File: src/rtl/raw_frame_gen.sv
// raw_frame_gen
// Synthetic raw Bayer (GRBG) camera source. It produces the same stream as
// the camera capture block: 12-bit pixels with data-valid, column/row
// counts, horizontal blanking after every line and vertical blanking after
// every frame. The patterns are deterministic (solid, ramp, colour bars,
// checker), so the downstream pipeline output can be predicted exactly.
//
// Ports:
//   iCLK          clock
//   iRST          asynchronous active-high reset
//   iEN           run enable, sampled in IDLE and at the end of a frame
//   iMODE[1:0]    pattern select, latched at frame start
//   iLEVEL[11:0]  solid-mode level, latched at frame start
//   oDATA[11:0]   raw Bayer pixel (0 outside active video)
//   oDVAL         pixel valid
//   oX_Cont[15:0] column of the current pixel
//   oY_Cont[15:0] row of the current pixel
//   oFrame_Start  one-cycle pulse together with pixel (0,0)
//   oFrame_Cnt    completed-frame count, wraps 65535 -> 0
module raw_frame_gen #(
    parameter int H_ACTIVE  = 640,
    parameter int V_ACTIVE  = 480,
    parameter int H_BLANK   = 16,
    parameter int V_BLANK   = 4,
    parameter int RAMP_STEP = 4,
    parameter int BAR_SHIFT = 7
) (
    input  logic        iCLK,
    input  logic        iRST,
    input  logic        iEN,
    input  logic [1:0]  iMODE,
    input  logic [11:0] iLEVEL,
    output logic [11:0] oDATA,
    output logic        oDVAL,
    output logic [15:0] oX_Cont,
    output logic [15:0] oY_Cont,
    output logic        oFrame_Start,
    output logic [15:0] oFrame_Cnt
);

    localparam int LINE   = H_ACTIVE + H_BLANK;
    localparam int VB_LEN = V_BLANK * LINE;
    localparam int B_MAX  = (VB_LEN > H_BLANK) ? VB_LEN : H_BLANK;
    localparam int BCW    = $clog2(B_MAX + 1);

    localparam logic [15:0]    X_LAST  = 16'(H_ACTIVE - 1);
    localparam logic [15:0]    Y_LAST  = 16'(V_ACTIVE - 1);
    localparam logic [BCW-1:0] HB_LAST = BCW'(H_BLANK - 1);
    localparam logic [BCW-1:0] VB_LAST = BCW'(VB_LEN - 1);
    localparam logic [11:0]    RAMP12  = 12'(RAMP_STEP);

    typedef enum logic [1:0] {IDLE, ACTIVE, HBLANK, VBLANK} state_t;

    state_t         state, stateNxt;
    logic [BCW-1:0] blankCnt, blankNxt;
    logic [1:0]     modeReg;
    logic [11:0]    levelReg;

    logic [15:0]    xNxt, yNxt;
    logic           startFrame;   // next cycle shows pixel (0,0) of a new frame
    logic           cntInc;       // next cycle is the first VBLANK cycle

    logic [1:0]     modeUse;
    logic [11:0]    levelUse;
    logic [2:0]     bars;
    logic           chanBit;
    logic [11:0]    patVal;
    logic [11:0]    dataNxt;
    logic           dvalNxt;

    // State register plus the counters and registered outputs. The outputs
    // are computed one cycle ahead from the next state so that oDATA,
    // oX_Cont and oY_Cont always describe the same pixel.
    always_ff @(posedge iCLK or posedge iRST) begin
        if (iRST) begin
            state        <= IDLE;
            blankCnt     <= '0;
            modeReg      <= 2'd0;
            levelReg     <= 12'd0;
            oDATA        <= 12'd0;
            oDVAL        <= 1'b0;
            oX_Cont      <= 16'd0;
            oY_Cont      <= 16'd0;
            oFrame_Start <= 1'b0;
            oFrame_Cnt   <= 16'd0;
        end else begin
            state        <= stateNxt;
            blankCnt     <= blankNxt;
            if (startFrame) begin
                modeReg  <= iMODE;
                levelReg <= iLEVEL;
            end
            oDATA        <= dataNxt;
            oDVAL        <= dvalNxt;
            oX_Cont      <= xNxt;
            oY_Cont      <= yNxt;
            oFrame_Start <= startFrame;
            if (cntInc)
                oFrame_Cnt <= oFrame_Cnt + 16'd1;
        end
    end

    // Next-state logic. The column/row outputs double as the position
    // counters: X is 0 throughout blanking and restarts at 0 on every line.
    always_comb begin
        stateNxt   = state;
        blankNxt   = blankCnt;
        xNxt       = oX_Cont;
        yNxt       = oY_Cont;
        startFrame = 1'b0;
        cntInc     = 1'b0;
        case (state)
            IDLE: begin
                xNxt = 16'd0;
                yNxt = 16'd0;
                if (iEN) begin
                    stateNxt   = ACTIVE;
                    startFrame = 1'b1;
                end
            end
            ACTIVE: begin
                if (oX_Cont == X_LAST) begin
                    stateNxt = HBLANK;
                    xNxt     = 16'd0;
                    blankNxt = '0;
                end else begin
                    xNxt = oX_Cont + 16'd1;
                end
            end
            HBLANK: begin
                if (blankCnt == HB_LAST) begin
                    if (oY_Cont == Y_LAST) begin
                        stateNxt = VBLANK;
                        yNxt     = 16'd0;
                        blankNxt = '0;
                        cntInc   = 1'b1;
                    end else begin
                        stateNxt = ACTIVE;
                        yNxt     = oY_Cont + 16'd1;
                    end
                end else begin
                    blankNxt = blankCnt + 1'b1;
                end
            end
            VBLANK: begin
                if (blankCnt == VB_LAST) begin
                    // Back-to-back frames: no gap, straight into pixel (0,0).
                    if (iEN) begin
                        stateNxt   = ACTIVE;
                        startFrame = 1'b1;
                    end else begin
                        stateNxt = IDLE;
                    end
                end else begin
                    blankNxt = blankCnt + 1'b1;
                end
            end
            default: stateNxt = IDLE;
        endcase
    end

    // Output logic: pattern value for the pixel that becomes visible next.
    // At a frame start the mode/level being latched must already apply.
    always_comb begin
        modeUse  = startFrame ? iMODE  : modeReg;
        levelUse = startFrame ? iLEVEL : levelReg;
        dvalNxt  = (stateNxt == ACTIVE);
        bars     = xNxt[BAR_SHIFT+2:BAR_SHIFT];
        // GRBG: even row G/R, odd row B/G; bar bits are R=2, G=1, B=0.
        if (!yNxt[0])
            chanBit = xNxt[0] ? bars[2] : bars[1];
        else
            chanBit = xNxt[0] ? bars[1] : bars[0];
        case (modeUse)
            2'd0:    patVal = levelUse;
            2'd1:    patVal = xNxt[11:0] * RAMP12;   // mod 4096 by truncation
            2'd2:    patVal = {12{chanBit}};
            default: patVal = {12{xNxt[3] ^ yNxt[3]}};
        endcase
        dataNxt = dvalNxt ? patVal : 12'd0;
    end

endmodule

File: config.mk
export PLATFORM = ihp-sg13g2
export DESIGN_NAME = raw_frame_gen
export DESIGN_NICKNAME = d
export VERILOG_FILES = /design/src/rtl/raw_frame_gen.sv
export SDC_FILE = /design/constraint.sdc
export NUM_CORES = 1
export LEC_CHECK = 0
export BUFFER_PORTS_ARGS = -buffer_cell sg13g2_buf_2
export CORE_MARGIN = 24
export CORE_UTILIZATION = 50
export CTS_BUF_LIST = sg13g2_buf_16
export CTS_CLUSTER_DIAMETER = 100
export CTS_CLUSTER_SIZE = 6
export DETAILED_ROUTE_END_ITERATION = 10
export PLACE_DENSITY = 0.72
export SLEW_MARGIN = 0
export SYNTH_ARGS = -nofsm -noshare
export SYNTH_HDL_FRONTEND = slang
export SYNTH_SLANG_ARGS = --single-unit
export TNS_END_PERCENT = 50
File: constraint.sdc
create_clock -name iCLK -period 6.74 [get_ports iCLK]
set_clock_uncertainty 0.05 [all_clocks]
set_input_delay 1.348 -clock iCLK [delete_from_list [all_inputs] [get_ports iCLK]]
set_output_delay 1.348 -clock iCLK [all_outputs]
set_load 0.005 [all_outputs]
; Yosys cells after proc, flatten, opt, wreduce, memory -nomap -nowiden
; Cells that the tools add are included.
[word_totals]
ff_bits = 90
[op_classes]
n_eq_ne = 14
n_addsub = 4
n_reduce_logical = 7
bitwise = 1
muxes = 30
[op_table]
columns = op, n
row1 = $mux 12, 6
row2 = $pmux 12 s3, 2
row3 = $pmux 16 s2, 2
row4 = $add 16x1->16 const B, 3
row5 = $mux 16, 3
row6 = $eq 16x10->1 const B, 1
row7 = $eq 16x9->1 const B, 1
row8 = $add 12x1->12 const B, 1
row9 = $eq 12x12->1 const B, 1
row10 = $eq 12x4->1 const B, 1
row11 = $mux 2, 6
row12 = $mux 1, 9
row13 = $pmux 2 s4, 1
row14 = $eq 2x1->1 const B, 3
row15 = $eq 2x2->1 const B, 3
row16 = $ne 2x2->1 const B, 3
row17 = $logic_not 2->1, 2
row18 = $reduce_and 4->1, 1
row19 = $reduce_bool 2->1, 2
row20 = $ne 3x3->1 const B, 1
row21 = $reduce_bool 3->1, 1
row22 = $pmux 1 s2, 1
row23 = $reduce_and 2->1, 1
row24 = $xor 1x1->1, 1

; Logic depth before layout (Yosys ltp)
; Gate-level depths: netlist (run 1).
[depth]
ltp_word = 7
mapped_depth = 12

; Worst setup path after synthesis (run 1)
; Ideal clock, no wire load.
[synth_path]
path_type = input port to flip-flop
startpoint = input port iEN
endpoint = register oDATA[10]
arrival_ns = 2.551
setup_ns = 0.118
cell_stages = 10
required_time_ns = 6.572
slack_ns = 4.021
cell_sequence = buf_1 -> nand4_1 -> or4_2 -> buf_1 -> nand3_1 -> buf_2 -> a22oi_1 -> a221oi_1 -> buf_1 -> and3_1
[synth_between]
elab_chain_cells = 7
[synth_lines]
columns = item, line_no
row1 = "start, declared", 30  ; input logic iEN,
row2 = $mux 1, "116, 148"
row3 = $mux 1, 146  ; if (blankCnt == VB_LAST) begin
row4 = $pmux 1 s2, 112  ; case (state)
row5 = $mux 2, --
row6 = $eq 2x2->1 (tied with other cells), 174  ; case (modeUse)
row7 = $pmux 12 s3, 174
row8 = $mux 12 *, 180  ; dataNxt = dvalNxt ? patVal : 12'd0;
row9 = net dataNxt[10], 68  ; logic [11:0] dataNxt;
row10 = "end signal, assigned", 93  ; oDATA <= dataNxt;
row11 = "end, declared", 33  ; output logic [11:0] oDATA,
; The timed path passes the listed nets; every way through them passes the cells marked *.
; A chain may end at the register's enable or synchronous reset.

; Final worst setup path (run 1)
[layout_path]
startpoint = input port iEN
endpoint = register oDATA[7]
; The elaborated chain is that of the path after synthesis.

==> out/results.ini, run 1 <==
[run_status]
outcome=finished, violations left
violations=fanout limit

[logic_synthesis]
ys_types=31
ys_ff_latch=90
syn_area_um2=9200
syn-mean-instance-area_um2=15.9
syn_nets=594
synthCells=577
yosys_most_used_dff=dfrbpq_1
yosysWarnings=1
yosysSeqAreaShare_pct=47.9

[setup_path]
crit_path_cell_trace=buf_2, nand4_1, nor4_2, buf_1, o21ai_1, buf_1, buf_1, and4_1, o21ai_1, and3_1
cp_slowest_cell=nor4_2
r2r_end=oFrame_Cnt[15]
path_max_fanout=8
slowest_delay_ns=0.26
rr_worst_depth=7
worst_ep_required_time_ns=6.78
crit_type=in2reg
worstPathArrival_ns=2.95
crit_end=oDATA[7]
reg2reg_slack_ns=4.34
r2r-start=blankCnt[0]
crit_top_cell=buf_1
start_kind=input pin
startpoint=iEN
crit_path_end_kind=flip-flop

[floorplanning]
dieArea_um2=33700
tapCellCount=0
die_height_um=184
fp.dieW_um=184
coreArea_um2=17900
pin_count=79
rows=35
start_util_pct=51.4

[clock_tree]
clk_path_buf_depth=2
numCtsBuffers=17
clock-root-buffer=buf_16
clock-sinks=90
cts_setup_buffers=0
cts.clk_slew.worst_paths_ns=0.02
htree_levels=4
clock_latency_ns=0.22
cts_resized=0
postCtsHoldBufs=0
tritoncts=built

[sta]
fmax_mhz=344
setup_violations=0
period_needed_ns=2.91
fin_setup_tns_ns=0
slew_headroom_pct=79.7
finalHoldViolations=0
drv_fanout=1
whs_ns=0.228
slew_viol_final=0
post-route-period-util_pct=43.2
rsz0062_at_grt=no
worst_slew_pin_slew_ns=0.510

[power_and_ir_drop]
powerDensity_nw_per_um2=148
pwr-share-comb_pct=12.2
netSwitchingPower_uw=287
leakage_uw=0.523
swShare_pct=18.3
p_seq_share_pct=54.0
cell_internal_pwr_uw=1280
ir_drop_mv=2.05
clkPwrFrac_pct=33.8

[run]
drv_cap=0

[layout]
layout-drive-gt1-share_pct=15.1
n_antenna_cell=0
finalNetCount=682
final_cells=669
fill_cells=953
fin_util_pct=58.9
final_common_cell=dfrbpq_1
multi_input_area_um2=4140
layout_common_cells=90 x dfrbpq_1, 78 x buf_2, 56 x nand2_1
syn_to_final_growth_pct=14.7
seqCellArea_um2=4410

[worst_hold_path]
hold_class=reg2reg

[global_routing]
antenna_found_initial=0
grt_max_degree=17
grt_pass1_wl_um=28900
overflow=0
first_global_vias=4395
gr-usage-all-layers_pct=7.37

[detailed_routing]
wl_um=18300
ant_nets=0
post_drt_wl_per_cell_um=27.3
drt_first_pass_iters=4
drc=0
drtIter0Drc=240
via_count=4388
via_per_inst=6.56

[placed_design]
place.gp.congestion=0.527
dp_hpwl_um=14300
placedCellCount=646
port_buffers=78

==> worst min-delay path by stage <==
stage	slack (ns)	cells after the start	endpoint	start
CTS	0.23	1	oFrame_Cnt[15]	oFrame_Cnt[15]
floorplan	0.22	1	oFrame_Cnt[15]	oFrame_Cnt[15]
detailed placement	0.22	1	oFrame_Cnt[15]	oFrame_Cnt[15]
global placement	0.22	1	oFrame_Cnt[15]	oFrame_Cnt[15]
finish	0.23	1	oFrame_Cnt[15]	oFrame_Cnt[15]
global route	0.26	1	oFrame_Cnt[3]	oFrame_Cnt[3]
==> power by group through the flow <==
stage | logic, uW | clock network (uW) | registers (uW)
6_report | 192 | 529 | 845
2_1_floorplan | 125 | 0 | 843
3_5_place_dp | 193 | 0 | 850
4_1_cts | 194 | 538 | 845
3_3_place_gp | 189 | 0 | 849
5_1_grt | 215 | 556 | 849
==> per-stage QoR <==
stage	power (uW)	setup WS, ns	instance area, um2
floorplan	968	3.58	9200
global placement	1040	3.75	9750
detailed placement	1040	3.64	9750
CTS	1580	3.87	10600
global route	1620	3.68	10600
finish	1570	3.83	10600
==> layer usage <==
layer	global-route usage (%)	routed length, um
Metal2	18.2	9320
Metal3	11.9	8450
Metal4	0.0400	482
Metal5	0	13
==> worst max-delay path, delay by kind of cell <==
kind                   cells  cell delay, ns
AO/OA/AOI/OAI              2            0.31
AND/OR/NAND/NOR            4            0.68
buffers and inverters      4            0.61
==> cell usage after synthesis, types with 13 or more instances <==
master     n  share of area [%]
dfrbpq_1  90                 48
nand2_1   56                4.4
o21ai_1   46                4.5
nor2_1    41                3.2
buf_1     40                3.2
nand3_1   39                3.8
inv_1     29                1.7
a21oi_1   27                2.7
and2_1    19                1.9
nand4_1   19                2.2
nor3_1    19                1.9
xnor2_1   17                2.7
and3_1    15                2.1
and4_1    13                2.1
mux2_1    13                2.6
==> state kept, by name, summed over array words and instances, names as in the netlist <==
signal / flops
state: 2
modeReg: 2
oDVAL: 1
oFrame_Start: 1
levelReg: 12
oFrame_Cnt: 16
blankCnt: 12
oX_Cont: 16
oY_Cont: 16
oDATA: 12
==> cell type report <==
cell class / count / area share [%]
Sequential cell: 90 / 41.8
Inverter: 29 / 1.50
Clock inverter: 6 / 0.310
Timing Repair Buffer: 124 / 9.87
Clock buffer: 17 / 7.31
Multi-Input combinational cell: 403 / 39.2
==> kinds of logic after synthesis <==
family / Yosys count / share of synthesized area (%)
AOI/OAI and AO/OA: 105 / 11.6
xor gates and xnor gates: 25 / 3.94
buffers and inverters: 84 / 7.10
DFF: 90 / 47.9
muxes: 13 / 2.56
and+or+nand+nor: 260 / 26.9
Power figures use the tool's default switching activity.
==> inputs of run 2 (changes only) <==
--- a/config.mk
+++ b/config.mk
@@ -5,6 +5,7 @@
 export SDC_FILE = /design/constraint.sdc
 export NUM_CORES = 1
 export LEC_CHECK = 0
+export ABC_AREA = 1
 export BUFFER_PORTS_ARGS = -buffer_cell sg13g2_buf_2
 export CORE_MARGIN = 24
 export CORE_UTILIZATION = 50
@@ -12,7 +13,7 @@
 export CTS_CLUSTER_DIAMETER = 100
 export CTS_CLUSTER_SIZE = 6
 export DETAILED_ROUTE_END_ITERATION = 10
-export PLACE_DENSITY = 0.72
+export PLACE_DENSITY = 0.76
 export SLEW_MARGIN = 0
 export SYNTH_ARGS = -nofsm -noshare
 export SYNTH_HDL_FRONTEND = slang
==> constraint.sdc (replaced) <==
create_clock -name iCLK -period 2.4 [get_ports iCLK]
set_clock_uncertainty 0.05 [all_clocks]
set_input_delay 0.48 -clock iCLK [delete_from_list [all_inputs] [get_ports iCLK]]
set_output_delay 0.48 -clock iCLK [all_outputs]
set_load 0.005 [all_outputs]
==> out/results.ini, run 2 <==
[run_status]
outcome=finished, violations left
violations=fanout limit

[logic_synthesis]
syn_nets=560  ; -5.7%
synth_comb_area_leader=simple AND/OR/NAND/NOR gates
yosysWarnings=1  ; unchanged
synth-xor-area-share_pct=2.78  ; -1.2 points
syn-mean-instance-area_um2=15.4  ; -3.6%
yosys_most_used_dff=dfrbpq_1
synth-simple-area-share_pct=30.2  ; +3.3 points
syn_area_um2=8350  ; -9.3%
muxShareOfSynthArea_pct=0  ; -2.6 points
yosys-top-cells-area=dfrbpq_1 53%, nand2_1 7.7%, inv_1 4.9%, nor2_1 4.3%, nand3_1 4.2%
netlist.area_leader.share_pct=52.8  ; +4.9 points
ys_ff_latch=90  ; unchanged
ys_types=28  ; -9.7%
yosysTopAreaCell=dfrbpq_1
synth_compound_area_share_pct=7.00  ; -4.6 points
synth_common_cells=90 x dfrbpq_1, 88 x nand2_1, 75 x inv_1
synthCells=543  ; -5.9%
synth_most_common_cell=dfrbpq_1
yosysSeqAreaShare_pct=52.8  ; +4.9 points

[sta]
slew_viol_final=0  ; unchanged
worst_slew_pin_slew_ns=0.326  ; -0.183 ns
fmax_mhz=487
period_needed_ns=2.05
finalHoldViolations=0  ; unchanged
fin_setup_tns_ns=0  ; unchanged
setup_violations=0  ; unchanged
slew_headroom_pct=87.0  ; +7.3 points
drv_fanout=1  ; unchanged
post-route-period-util_pct=85.6
setup_ws_ns=0.346  ; -3.48 ns
rsz0062_at_grt=no

[layout]
fin_util_pct=61.5  ; +2.6 points
layout_common_cells=90 x dfrbpq_1, 88 x nand2_1, 81 x inv_1
reg.largest.list=oFrame_Cnt: 16 flops, oX_Cont: 16 flops, oY_Cont: 16 flops
final_common_cell=dfrbpq_1
fin_area_um2=9910  ; -6.1%
n_antenna_cell=0  ; unchanged
layout-drive-gt1-share_pct=20.9  ; +5.8 points
finalNetCount=674  ; -1.2%
syn_to_final_growth_pct=18.7

[setup_path]
reg2reg_slack_ns=0.35  ; -3.99 ns
worst_ep_required_time_ns=2.45  ; -4.33 ns
worstPathArrival_ns=2.10  ; -0.85 ns
rr_worst_depth=13  ; +6
path_max_fanout=8  ; unchanged
r2r-start=blankCnt[1]
crit_type=reg2reg
start_kind=flip-flop
crit_end=oDATA[5]
r2r_end=oDATA[5]
startpoint=blankCnt[1]
crit_path_end_kind=flip-flop

[clock_tree]
clock-root-buffer=buf_16
postCtsHoldBufs=0  ; unchanged
clk_path_buf_depth=2  ; unchanged
tritoncts=built
cts.clk_slew.worst_paths_ns=0.02  ; about the same
htree_levels=4  ; unchanged
clock-sinks=90  ; unchanged
numCtsBuffers=17  ; unchanged
cts_resized=0  ; unchanged
cts_setup_buffers=0  ; unchanged
clock_latency_ns=0.21  ; about the same

[global_routing]
gr-usage-all-layers_pct=7.22  ; -0.15 points
first_global_vias=3888  ; -12%
grt_pass1_wl_um=25800  ; -11%
antenna_found_initial=0  ; unchanged
grt_max_degree=17  ; unchanged
overflow=0  ; unchanged

[floorplanning]
pin_count=79  ; unchanged
fp.dieW_um=177  ; -3.5%
tapCellCount=0  ; unchanged
die_height_um=177  ; -3.5%
rows=33  ; -5.7%
start_util_pct=51.8  ; +0.44 points
coreArea_um2=16100  ; -10%
dieArea_um2=31400  ; -6.9%

[detailed_routing]
via_count=3939  ; -10%
drt_first_pass_iters=4  ; unchanged
via_per_inst=5.96  ; -9.1%
wl_um=16600  ; -9.1%
ant_nets=0  ; unchanged
drtIter0Drc=243  ; +1.3%
drc=0  ; unchanged
post_drt_wl_per_cell_um=25.1  ; -8.0%

[worst_hold_path]
hold_start=oFrame_Cnt[15]
hold_class=reg2reg

[power_and_ir_drop]
leakage_uw=0.452  ; -14%
powerDensity_nw_per_um2=357  ; +140%
power.total_uw=3540  ; +130%
ir_drop_mv=9.01  ; +340%

[run]
drv_cap=0  ; unchanged

[placed_design]
port_buffers=78  ; unchanged
dp_hpwl_um=12700  ; -11%
post-place-ws_ns=0.391  ; -3.25 ns
dpl_cell_area_um2=9110  ; -6.6%
place.gp.congestion=0.532  ; +0.93%

[run 2: cell type report]
cell class	count	area, um2
Sequential cell	90	4410
Multi-Input combinational cell	362	3340
Inverter	77	423
Clock inverter	6	32.7
Fill cell	822	6200
Timing Repair Buffer	109	936
Clock buffer	17	771
[run 2: metal layers]
metal	track usage [%]	vias to the layer above	routed length, um
Metal1	-	2051	-
Metal3	11.2	94	7300
Metal5	0	-	19
Metal4	0.0578	2	540
Metal2	18.5	1792	8740
[run 2: cell families after synthesis]
| kind of cell | count (synthesis) |
|---|---|
| AND/OR/NAND/NOR | 282 |
| buffers and inverters | 91 |
| XOR/XNOR | 16 |
| AO/OA/AOI/OAI | 64 |
| flip-flops | 90 |
[run 2: worst min-delay path by stage]
| stage | to | depth (start not counted) | slack [ns] |
|---|---|---|---|
| global placement | oFrame_Cnt[15] | 1 | 0.22 |
| detailed placement | oFrame_Cnt[15] | 1 | 0.22 |
| floorplan | oFrame_Cnt[15] | 1 | 0.22 |
| CTS | oFrame_Cnt[15] | 1 | 0.23 |
| global route | oFrame_Cnt[15] | 1 | 0.24 |
| finish | oFrame_Cnt[15] | 1 | 0.23 |
[run 2: worst max-delay path, cell delays in order (launching register included)]
cell and delay, ns:
dfrbpq_1 0.19, nand2_2 0.09, nor3_2 0.19, nand3_1 0.19, nand2_2 0.12, nand3_1 0.24
buf_1 0.19, buf_1 0.14, buf_1 0.16, o21ai_1 0.15, nand3_1 0.09, nand2_1 0.06
nor3_2 0.04, nor2b_2 0.05
[run 2: power breakdown]
part           switching (uW)  internal [uW]
clock                     455           1030
combinational            25.4           11.1
sequential                  0           2020
[run 2: per-stage QoR]
step	hold slack (ns)	cells
floorplan	0.218	543
global placement	0.219	638
detailed placement	0.224	638
CTS	0.231	661
global route	0.241	661
finish	0.229	661
